--- src/rtl/midi_pkg.sv ---
// midi_pkg: shared MIDI status constants, parser state encoding and the
// per-status data-length decode used by midi_parser.
package midi_pkg;

   localparam logic [7:0] NOTE_OFF    = 8'h80;
   localparam logic [7:0] NOTE_ON     = 8'h90;
   localparam logic [7:0] POLY_AT     = 8'hA0;
   localparam logic [7:0] CC          = 8'hB0;
   localparam logic [7:0] PROG        = 8'hC0;
   localparam logic [7:0] CH_AT       = 8'hD0;
   localparam logic [7:0] PITCH       = 8'hE0;
   localparam logic [7:0] SYSEX_START = 8'hF0;
   localparam logic [7:0] SYSEX_END   = 8'hF7;
   localparam logic [7:0] TUNE_REQ    = 8'hF6;

   typedef enum logic [1:0] {
      ST_IDLE,
      ST_WAIT_D1,
      ST_WAIT_D2,
      ST_SYSEX
   } parse_state_t;

   // Number of data bytes that follow a status byte (0 for anything that
   // carries no payload or is not a message start).
   function automatic logic [1:0] midi_data_len(input logic [7:0] status);
      logic [1:0] len;
      len = 2'd0;
      case (status[7:4])
         4'h8, 4'h9, 4'hA, 4'hB, 4'hE: len = 2'd2;
         4'hC, 4'hD:                   len = 2'd1;
         4'hF: begin
            case (status)
               8'hF2:        len = 2'd2;
               8'hF1, 8'hF3: len = 2'd1;
               default:      len = 2'd0;
            endcase
         end
         default: len = 2'd0;
      endcase
      return len;
   endfunction

endpackage

--- src/rtl/midi_parser.sv ---
// midi_parser: assembles received MIDI bytes into 3-byte messages with a
// held-until-ack output. Running status is enabled by defining the macro
// MIDI_RUNNING_STATUS_EN; without it every message needs its own status.
module midi_parser
   import midi_pkg::*;
#(
   parameter int CHANNEL_FILTER = 16
) (
   input  logic       clk,
   input  logic       reset,
   input  logic [7:0] rx_byte,
   input  logic       rx_valid,
   input  logic       midi_byte_ack,
   output logic       midi_byte_ready,
   output logic [7:0] midi_byte0,
   output logic [7:0] midi_byte1,
   output logic [7:0] midi_byte2,
   output logic       midi_overflow
);

`ifdef MIDI_RUNNING_STATUS_EN
   localparam bit RS_EN = 1'b1;
`else
   localparam bit RS_EN = 1'b0;
`endif

   localparam bit         FILTER_EN = (CHANNEL_FILTER < 16);
   localparam logic [3:0] FILTER_CH = CHANNEL_FILTER[3:0];

   parse_state_t state, state_n;
   logic       run_valid, run_valid_n;
   logic [7:0] run_status, run_status_n;
   logic [7:0] msg_status, msg_status_n;
   logic [7:0] d1, d1_n;
   logic       ready_n, overflow_n;
   logic [7:0] byte0_n, byte1_n, byte2_n;
   logic       done, accept;
   logic [7:0] done_status, done_d1, done_d2;

   // Byte classification, parser next state and output-hold decisions.
   always_comb begin
      state_n      = state;
      run_valid_n  = run_valid;
      run_status_n = run_status;
      msg_status_n = msg_status;
      d1_n         = d1;
      done         = 1'b0;
      done_status  = msg_status;
      done_d1      = 8'h00;
      done_d2      = 8'h00;

      if (rx_valid && (rx_byte < 8'hF8)) begin
         if (rx_byte[7]) begin
            case (rx_byte)
               SYSEX_START: begin
                  state_n     = ST_SYSEX;
                  run_valid_n = 1'b0;
               end
               8'hF4, 8'hF5, SYSEX_END: begin
                  state_n     = ST_IDLE;
                  run_valid_n = 1'b0;
               end
               TUNE_REQ: begin
                  state_n     = ST_IDLE;
                  run_valid_n = 1'b0;
                  done        = 1'b1;
                  done_status = rx_byte;
               end
               default: begin
                  msg_status_n = rx_byte;
                  state_n      = ST_WAIT_D1;
                  if (rx_byte < SYSEX_START) begin
                     run_status_n = rx_byte;
                     run_valid_n  = RS_EN;
                  end else begin
                     run_valid_n = 1'b0;
                  end
               end
            endcase
         end else begin
            case (state)
               ST_WAIT_D1: begin
                  d1_n = rx_byte;
                  if (midi_data_len(msg_status) == 2'd2) begin
                     state_n = ST_WAIT_D2;
                  end else begin
                     state_n     = ST_IDLE;
                     done        = 1'b1;
                     done_status = msg_status;
                     done_d1     = rx_byte;
                  end
               end
               ST_WAIT_D2: begin
                  state_n     = ST_IDLE;
                  done        = 1'b1;
                  done_status = msg_status;
                  done_d1     = d1;
                  done_d2     = rx_byte;
               end
               ST_IDLE: begin
                  // A bare data byte restarts the retained channel message.
                  if (RS_EN && run_valid) begin
                     msg_status_n = run_status;
                     d1_n         = rx_byte;
                     if (midi_data_len(run_status) == 2'd2) begin
                        state_n = ST_WAIT_D2;
                     end else begin
                        done        = 1'b1;
                        done_status = run_status;
                        done_d1     = rx_byte;
                     end
                  end
               end
               default: ;
            endcase
         end
      end

      // Channel messages for another channel are swallowed without trace.
      accept = done && !(FILTER_EN && (done_status < SYSEX_START) &&
                         (done_status[3:0] != FILTER_CH));

      ready_n    = midi_byte_ready;
      byte0_n    = midi_byte0;
      byte1_n    = midi_byte1;
      byte2_n    = midi_byte2;
      overflow_n = 1'b0;
      if (accept) begin
         if (!midi_byte_ready || midi_byte_ack) begin
            ready_n = 1'b1;
            byte0_n = done_status;
            byte1_n = done_d1;
            byte2_n = done_d2;
         end else begin
            overflow_n = 1'b1;
         end
      end else if (midi_byte_ack) begin
         ready_n = 1'b0;
      end
   end

   // Control state and the held output message.
   always_ff @(posedge clk) begin
      if (reset) begin
         state           <= ST_IDLE;
         run_valid       <= 1'b0;
         midi_byte_ready <= 1'b0;
         midi_byte0      <= 8'h00;
         midi_byte1      <= 8'h00;
         midi_byte2      <= 8'h00;
         midi_overflow   <= 1'b0;
      end else begin
         state           <= state_n;
         run_valid       <= run_valid_n;
         midi_byte_ready <= ready_n;
         midi_byte0      <= byte0_n;
         midi_byte1      <= byte1_n;
         midi_byte2      <= byte2_n;
         midi_overflow   <= overflow_n;
      end
   end

   // Captured status/data bytes; only meaningful when qualified by state.
   always_ff @(posedge clk) begin
      run_status <= run_status_n;
      msg_status <= msg_status_n;
      d1         <= d1_n;
   end

endmodule

--- config.mk ---
export PLATFORM = ihp-sg13g2
export DESIGN_NAME = midi_parser
export DESIGN_NICKNAME = d
export VERILOG_FILES = /design/src/rtl/midi_pkg.sv /design/src/rtl/midi_parser.sv
export SDC_FILE = /design/constraint.sdc
export NUM_CORES = 1
export LEC_CHECK = 0
export ABC_CLOCK_PERIOD_IN_PS = 1350
export BUFFER_PORTS_ARGS = -buffer_cell sg13g2_buf_2
export CAP_MARGIN = 5
export CELL_PAD_IN_SITES_DETAIL_PLACEMENT = 0
export CELL_PAD_IN_SITES_GLOBAL_PLACEMENT = 2
export CORE_MARGIN = 30
export CORE_UTILIZATION = 34
export DETAILED_ROUTE_END_ITERATION = 7
export GPL_ROUTABILITY_DRIVEN = 0
export PLACE_DENSITY_LB_ADDON = 0.1
export SYNTH_ARGS = -nofsm -noshare
export SYNTH_HDL_FRONTEND = slang
export SYNTH_SLANG_ARGS = --single-unit
--- constraint.sdc ---
create_clock -name clk -period 1.35 [get_ports clk]
set_input_delay 0.27 -clock clk [delete_from_list [all_inputs] [get_ports clk]]
set_output_delay 0.27 -clock clk [all_outputs]
set_load 0.02 [all_outputs]
==> results.sh, run 1 <==
export IMPL_hold_end="midi_byte2[0]"
export IMPL_post_route_min_period_ps=1149
export IMPL_route_metal3_wl_mm=3.988
export IMPL_die_x_um=164.5
export IMPL_cts_buffer_depth=2
export IMPL_yosysMostFrequentCell="dfrbpq_1"
export IMPL_fmax_mhz=870.2
export IMPL_fin_cells=313
export IMPL_cpMaxStageDelayCell="dfrbpq_1"
export IMPL_ios=38
export IMPL_metal2Wirelength_mm=3.857
export IMPL_grt_total_usage=0.04231
export IMPL_core_area_sq_um=10630
export IMPL_worstHoldPathCells=3
export IMPL_rsz0062_at_grt="no"
export IMPL_r2r_setup_slack_ps=200
export IMPL_drt_antenna_violating_nets=0
export IMPL_setup_viol=0
export IMPL_wl_metal4_um=37
export IMPL_cts_hold_buf=0
export IMPL_synth_top_area_cell="dfrbpq_1"
export IMPL_fin_skew_ps=3.886
export IMPL_grt_antenna_before_repair=0
export IMPL_synth_seq_cells=40
export IMPL_drtPass1Iterations=4
export IMPL_p_per_area_nw_per_um2=551.6
export IMPL_end_kind="register"
export IMPL_swShare=0.1713
export IMPL_worstPathMaxFanout=5
export IMPL_yosys_warnings=1
export IMPL_vias=1687
export IMPL_start_kind="register"
export IMPL_initial_utilization=0.3494
export IMPL_seqPwrFrac=0.701
export IMPL_yosys_area_top_type_share=0.5276
export IMPL_r2r_start="msg_status[1]"
export IMPL_place_hpwl_mm=6.391
export IMPL_tns_ps=0
export IMPL_r2r_end="midi_byte0[2]"
export IMPL_combPwrFrac=0.097
export IMPL_diodes=0
export IMPL_fanout_violations=0
export IMPL_ys_flop_type="dfrbpq_1"
export IMPL_reg2reg_depth=6
export IMPL_internal_power_mw=2.095
export IMPL_p_leak_nw=391.1
export IMPL_seq_area_frac_synth=0.5276
export IMPL_cts_max_level=3
export IMPL_placed_cells_incl_taps=304
export IMPL_die_h_um=164.5
export IMPL_outcome="finished, final reports clean"
export IMPL_grt_max_degree=9
export IMPL_period_share=0.8513
export IMPL_postLayoutCellArea_sq_um=4583
export IMPL_die_area_sq_um=27070
export IMPL_fin_nets=327
export IMPL_root_buffer="buf_4"
export IMPL_wl_per_cell_um=25.18
export IMPL_grt_pass1_wl_mm=12.07
export IMPL_slew_viol_final=0
export IMPL_slowest_delay_ps=210
export IMPL_synth_cell_types=31
export IMPL_required_ps=1440
export IMPL_hold_start="rx_byte[0]"
export IMPL_cts_sinks=40
export IMPL_cts_made_buffers=9
export IMPL_clockPowerShare=0.202
export IMPL_total_power_mw=2.528
export IMPL_grt_overflow_total=0
export IMPL_drtIter0Drc=29
export IMPL_worst_slew_pin_slew_ps=221.6
export IMPL_cts_resized=0
export IMPL_final_util=0.4311
export IMPL_worstSetupPathType="register to register"
export IMPL_top_layer_used="Metal4"
export IMPL_wl_mm=7.882
export IMPL_max_slew_margin=0.9116
export IMPL_peakVddDrop_v=0.007140
export IMPL_min_path_type="input port to register"
export IMPL_drive_gt1_frac=0.2109
export IMPL_cp_cell_sequence="nor2b_1, a21oi_2, o21ai_1, buf_1, a21oi_1, a221oi_1"
export IMPL_ys_top_cells_by_count="40 x dfrbpq_1, 20 x o21ai_1, 19 x inv_1"
export IMPL_area_delta_synth_final_pct=23.40
export IMPL_grt_pass1_vias=1871
export IMPL_io_buffer_count=35
export IMPL_fp_row_count=27
export IMPL_taps=0
export IMPL_cts_setup_buffers=0
export IMPL_clock_latency_ps=230
export IMPL_hold_viol=0
export IMPL_synth_area_leaders="dfrbpq_1 53%, mux2_2 5.4%, o21ai_1 4.9%"
export IMPL_clkSlewWorstSetupHoldPaths_ps=40
export IMPL_worstPathArrival_ps=1240
export IMPL_via_per_inst=5.390
export IMPL_drc_errors=0
export IMPL_syn_inst=210
export IMPL_placed_area_sq_um=4453
export IMPL_avgSynthCellArea_sq_um=17.69
export IMPL_p_sw_uw=433.1
export IMPL_maxCapViolCount=0
export IMPL_cts_tree="built"
export IMPL_synth_area_sq_um=3714
-- power groups by stage --
| stage | clock network [mW] | logic (mW) | registers, mW |
|---|---|---|---|
| 2_1_floorplan | 0 | 0.167 | 1.78 |
| 3_3_place_gp | 0 | 0.245 | 1.80 |
| 3_5_place_dp | 0 | 0.245 | 1.79 |
| 4_1_cts | 0.537 | 0.247 | 1.77 |
| 5_1_grt | 0.577 | 0.274 | 1.78 |
| 6_report | 0.510 | 0.246 | 1.77 |
-- sequential cells by signal, summed over array words and instances, names as in the netlist --
| name | cells |
|---|---|
| msg_status | 7 |
| midi_byte_ready | 1 |
| d1 | 7 |
| midi_byte0 | 8 |
| midi_byte2 | 7 |
| state | 2 |
| midi_byte1 | 7 |
| midi_overflow | 1 |
-- cell usage in the layout (no fill, tap or decap), types with 3 or more instances in the layout --
master | netlist | layout
nand2b_1 | 11 | 11
nor2_1 | 6 | 6
inv_1 | 19 | 19
nand2_1 | 18 | 18
nor2b_1 | 9 | 9
mux2_1 | 9 | 9
buf_4 | 2 | 10
a21oi_1 | 15 | 15
a21o_1 | 4 | 4
nor4_1 | 3 | 3
dfrbpq_1 | 40 | 40
and2_1 | 3 | 3
and3_1 | 5 | 5
a221oi_1 | 5 | 5
nor3_1 | 7 | 7
tiehi | 1 | 40
buf_2 | 0 | 38
buf_1 | 7 | 23
o21ai_1 | 20 | 20
mux2_2 | 10 | 10
-- cell type report --
| class | instances | area, sq um |
|---|---|---|
| repair buffers | 64 | 573.4 |
| clock buffers | 9 | 130.6 |
| inverters | 19 | 103.4 |
| fillers | 684 | 6047 |
| tie cells | 42 | 304.8 |
| multi-input cells | 139 | 1511 |
| flip-flops and latches | 40 | 1960 |
-- per-layer routing --
layer,global-route usage,vias up
Metal1,-,915
Metal2,0.09681,762
Metal3,0.07457,10
Metal4,0,0
Metal5,0,-
-- cells by family (layout without fill, tap and decap cells) --
family                 count (synthesis)  after routing  synth area share
and+or+nand+nor                       73             73            0.1798
AOI/OAI and AO/OA                     47             47            0.1294
DFF                                   40             40            0.5276
buffers and inverters                 29             92           0.06155
muxes                                 19             19           0.09770
other                                  2             42          0.003908
-- critical path, delay by kind of cell, from the launching register on --
family / cells / cell delay, ps
buffers and inverters: 1 / 120
AO/OA/AOI/OAI: 4 / 530
AND/OR/NAND/NOR: 1 / 150
flip-flops: 1 / 210
-- worst max path at each step --
stage | startpoint | to
final | msg_status[1] | midi_byte0[2]
after global routing | state[1] | midi_byte1[0]
after CTS | msg_status[1] | midi_byte0[2]
after detailed placement | rx_byte[7] | midi_byte1[0]
after global placement | rx_byte[7] | midi_byte1[0]
after floorplan | rx_byte[7] | midi_byte0[6]
-- stage by stage --
step                setup WS (ps)  hold slack [ps]
detailed placement          35.65            282.1
CTS                         174.0            227.1
finish                      200.8            229.1
floorplan                   46.31            289.3
global placement            34.83            287.1
global route                68.38            232.4
No activity file was read; power rests on OpenSTA's default activity.
==> run 2: changes to the inputs <==
ABC_CLOCK_PERIOD_IN_PS = 1000   (was 1350)
clock period = 1 ns   (was 1.35 ns; I/O delays follow)
==> run 2 against run 1 <==
Effect of this change:
- the run now ends with negative setup slack unresolved
- first-iteration DRC count is 48% higher
- via count grew 4.1%
- clock skew increased by 2.2 ps
- wire length grew 5.4%
- design area is 11% higher
- register-to-register slack got worse by 310 ps
- final cell count rose by 14%
- clock-buffer cell count grew 7
- core utilization up 4.8 points
- clock power rose by 55%
- critical endpoint is now midi_byte1[6]
- highest routed layer is now Metal3
==> results.sh, run 2 (synthesis gave the netlist of run 1 again) <==
export IMPL_final_common_cell="buf_1"
export IMPL_cpMaxStageDelayCell="a21o_1"
export IMPL_outcome="finished with violations"
export IMPL_r2r_end="midi_byte1[6]"
export IMPL_drtIter0Drc=43
export IMPL_hold_start="rx_byte[0]"
export IMPL_violations="negative setup slack"
export IMPL_start_kind="register"
export IMPL_vias=1756
export IMPL_fp_row_count=27
export IMPL_clkSlewWorstSetupHoldPaths_ps=40
export IMPL_grt_overflow_total=0
export IMPL_wl_metal4_um=0
export IMPL_end_kind="register"
export IMPL_taps=0
export IMPL_fmax_mhz=902.8
export IMPL_post_route_min_period_ps=1108
export IMPL_cts_hold_buf=0
export IMPL_hold_viol=0
export IMPL_worstSetupPathType="register to register"
export IMPL_path_delay_family="compound AO/OA/AOI/OAI gates"
export IMPL_route_metal3_wl_mm=3.956
export IMPL_fin_nets=364
export IMPL_total_power_mw=3.596
export IMPL_grt_max_degree=9
export IMPL_worstPathMaxFanout=6
export IMPL_drc_errors=0
export IMPL_slew_viol_final=0
export IMPL_maxCapViolCount=0
export IMPL_grt_total_usage=0.04408
export IMPL_area_delta_synth_final_pct=37.23
export IMPL_reg2reg_depth=6
export IMPL_place_ws_ps=-209.8
export IMPL_worstPathArrival_ps=1220
export IMPL_layout_common_cells="51 x buf_1, 46 x buf_2, 40 x tiehi, 39 x dfrbpq_1, 20 x o21ai_1"
export IMPL_p_per_area_nw_per_um2=705.6
export IMPL_drt_antenna_violating_nets=0
export IMPL_top_register="midi_byte0"
export IMPL_min_path_type="input port to register"
export IMPL_r2r_start="msg_status[1]"
export IMPL_cp_cell_sequence="nor2b_2, a21oi_2, o21ai_1, a21o_1, buf_8, mux2_2"
export IMPL_wl_per_cell_um=23.27
export IMPL_period_share=1.108
export IMPL_setup_viol=22
export IMPL_fin_skew_ps=6.098
export IMPL_die_area_sq_um=27070
export IMPL_drive_gt1_frac=0.2549
export IMPL_cts_max_level=3
export IMPL_wl_mm=8.308
export IMPL_cts_made_buffers=9
export IMPL_cts_tree="built"
export IMPL_cts_buffer_depth=2
export IMPL_die_h_um=164.5
export IMPL_ios=38
export IMPL_max_slew_margin=0.9297
export IMPL_grt_pass1_wl_mm=12.77
export IMPL_r2r_setup_slack_ps=-110
export IMPL_peakVddDrop_v=0.004769
export IMPL_core_area_sq_um=10630
export IMPL_grt_pass1_vias=1975
export IMPL_p_leak_nw=365.3
export IMPL_drtPass1Iterations=4
export IMPL_hold_end="midi_byte2[0]"
export IMPL_worstHoldPathCells=4
export IMPL_worst_slew_pin_slew_ps=176.3
export IMPL_timing_hold_ws_ps=248.2
export IMPL_slowest_delay_ps=190
export IMPL_rsz0062_at_grt="yes"
export IMPL_largest_register_ff_count=8
export IMPL_die_x_um=164.5
export IMPL_worst_path_buf_inv=1
export IMPL_fanout_violations=0
export IMPL_initial_utilization=0.3494
export IMPL_diodes=0
export IMPL_path_depth=6
export IMPL_timing_final_ws_setup_ps=-107.6
export IMPL_cts_sinks=40
export IMPL_grt_antenna_before_repair=0
export IMPL_clock_latency_ps=240
export IMPL_metal2Wirelength_mm=4.351
export IMPL_required_ps=1120
export IMPL_root_buffer="buf_4"
export IMPL_place_hpwl_mm=6.650
export IMPL_via_per_inst=4.919
export IMPL_io_buffer_count=35
==> run 2: cell count changes in the layout (fill, tap and decap cells not counted), sizes merged <==
| cell | previous run | this run |
|---|---|---|
| buf | 73 | 117 |
==> run 2: per-stage QoR <==
| step | cells | instance area, sq um | util | setup TNS (ps) |
|---|---|---|---|---|
| 6_report | 357 | 5097 | 0.4794 | -1510 |
| 5_1_grt | 357 | 5097 | 0.4794 | -3064 |
| 3_3_place_gp | 336 | 4766 | 0.4484 | -5155 |
| 3_5_place_dp | 336 | 4766 | 0.4484 | -5234 |
| 2_1_floorplan | 250 | 4010 | - | -2926 |
| 4_1_cts | 355 | 5020 | 0.4723 | -1166 |
==> run 2: worst max path at each step <==
stage	start	slack [ps]	end
6_report	msg_status[1]	-110	midi_byte1[6]
5_1_grt	state[1]	-170	midi_byte0[1]
4_1_cts	msg_status[1]	-100	midi_byte1[6]
3_5_place_dp	rx_byte[7]	-210	midi_byte0[1]
3_3_place_gp	rx_byte[7]	-190	midi_byte0[2]
2_1_floorplan	rx_byte[7]	-230	midi_byte0[6]
==> run 2: area by class of cell <==
class                           count  area [sq um]
Fill cell                         677          5534
Sequential cell                    40          1961
Multi-Input combinational cell    139          1559
Timing Repair Buffer              101         987.0
Tie cell                           42         304.8
Clock buffer                       16         181.4
Inverter                           19         103.4
==> run 2: power by group <==
part           internal (mW)  switching [mW]  total (mW)
clock network          0.408           0.383       0.792
logic                  0.221           0.202       0.424
registers               2.34          0.0454        2.38
total                   2.96           0.631        3.60
==> run 2: tightest hold or removal path: stages <==
cell and delay, ps:
buf_2 60, buf_1 100, nand2_1 50, o21ai_1 40
==> run 2: metal layers <==
layer | track usage | part of all wire
Metal5 | 0 | 0
Metal4 | 0 | 0
Metal3 | 0.07549 | 0.48
Metal2 | 0.1037 | 0.52
==> run 2: what timing repair did <==
item / in CTS / in global routing
pin swaps: 7 / 4
endpoints found under the setup margin: 28 / 30
gates resized for setup: 7 / 8
setup buffers: 4 / 3
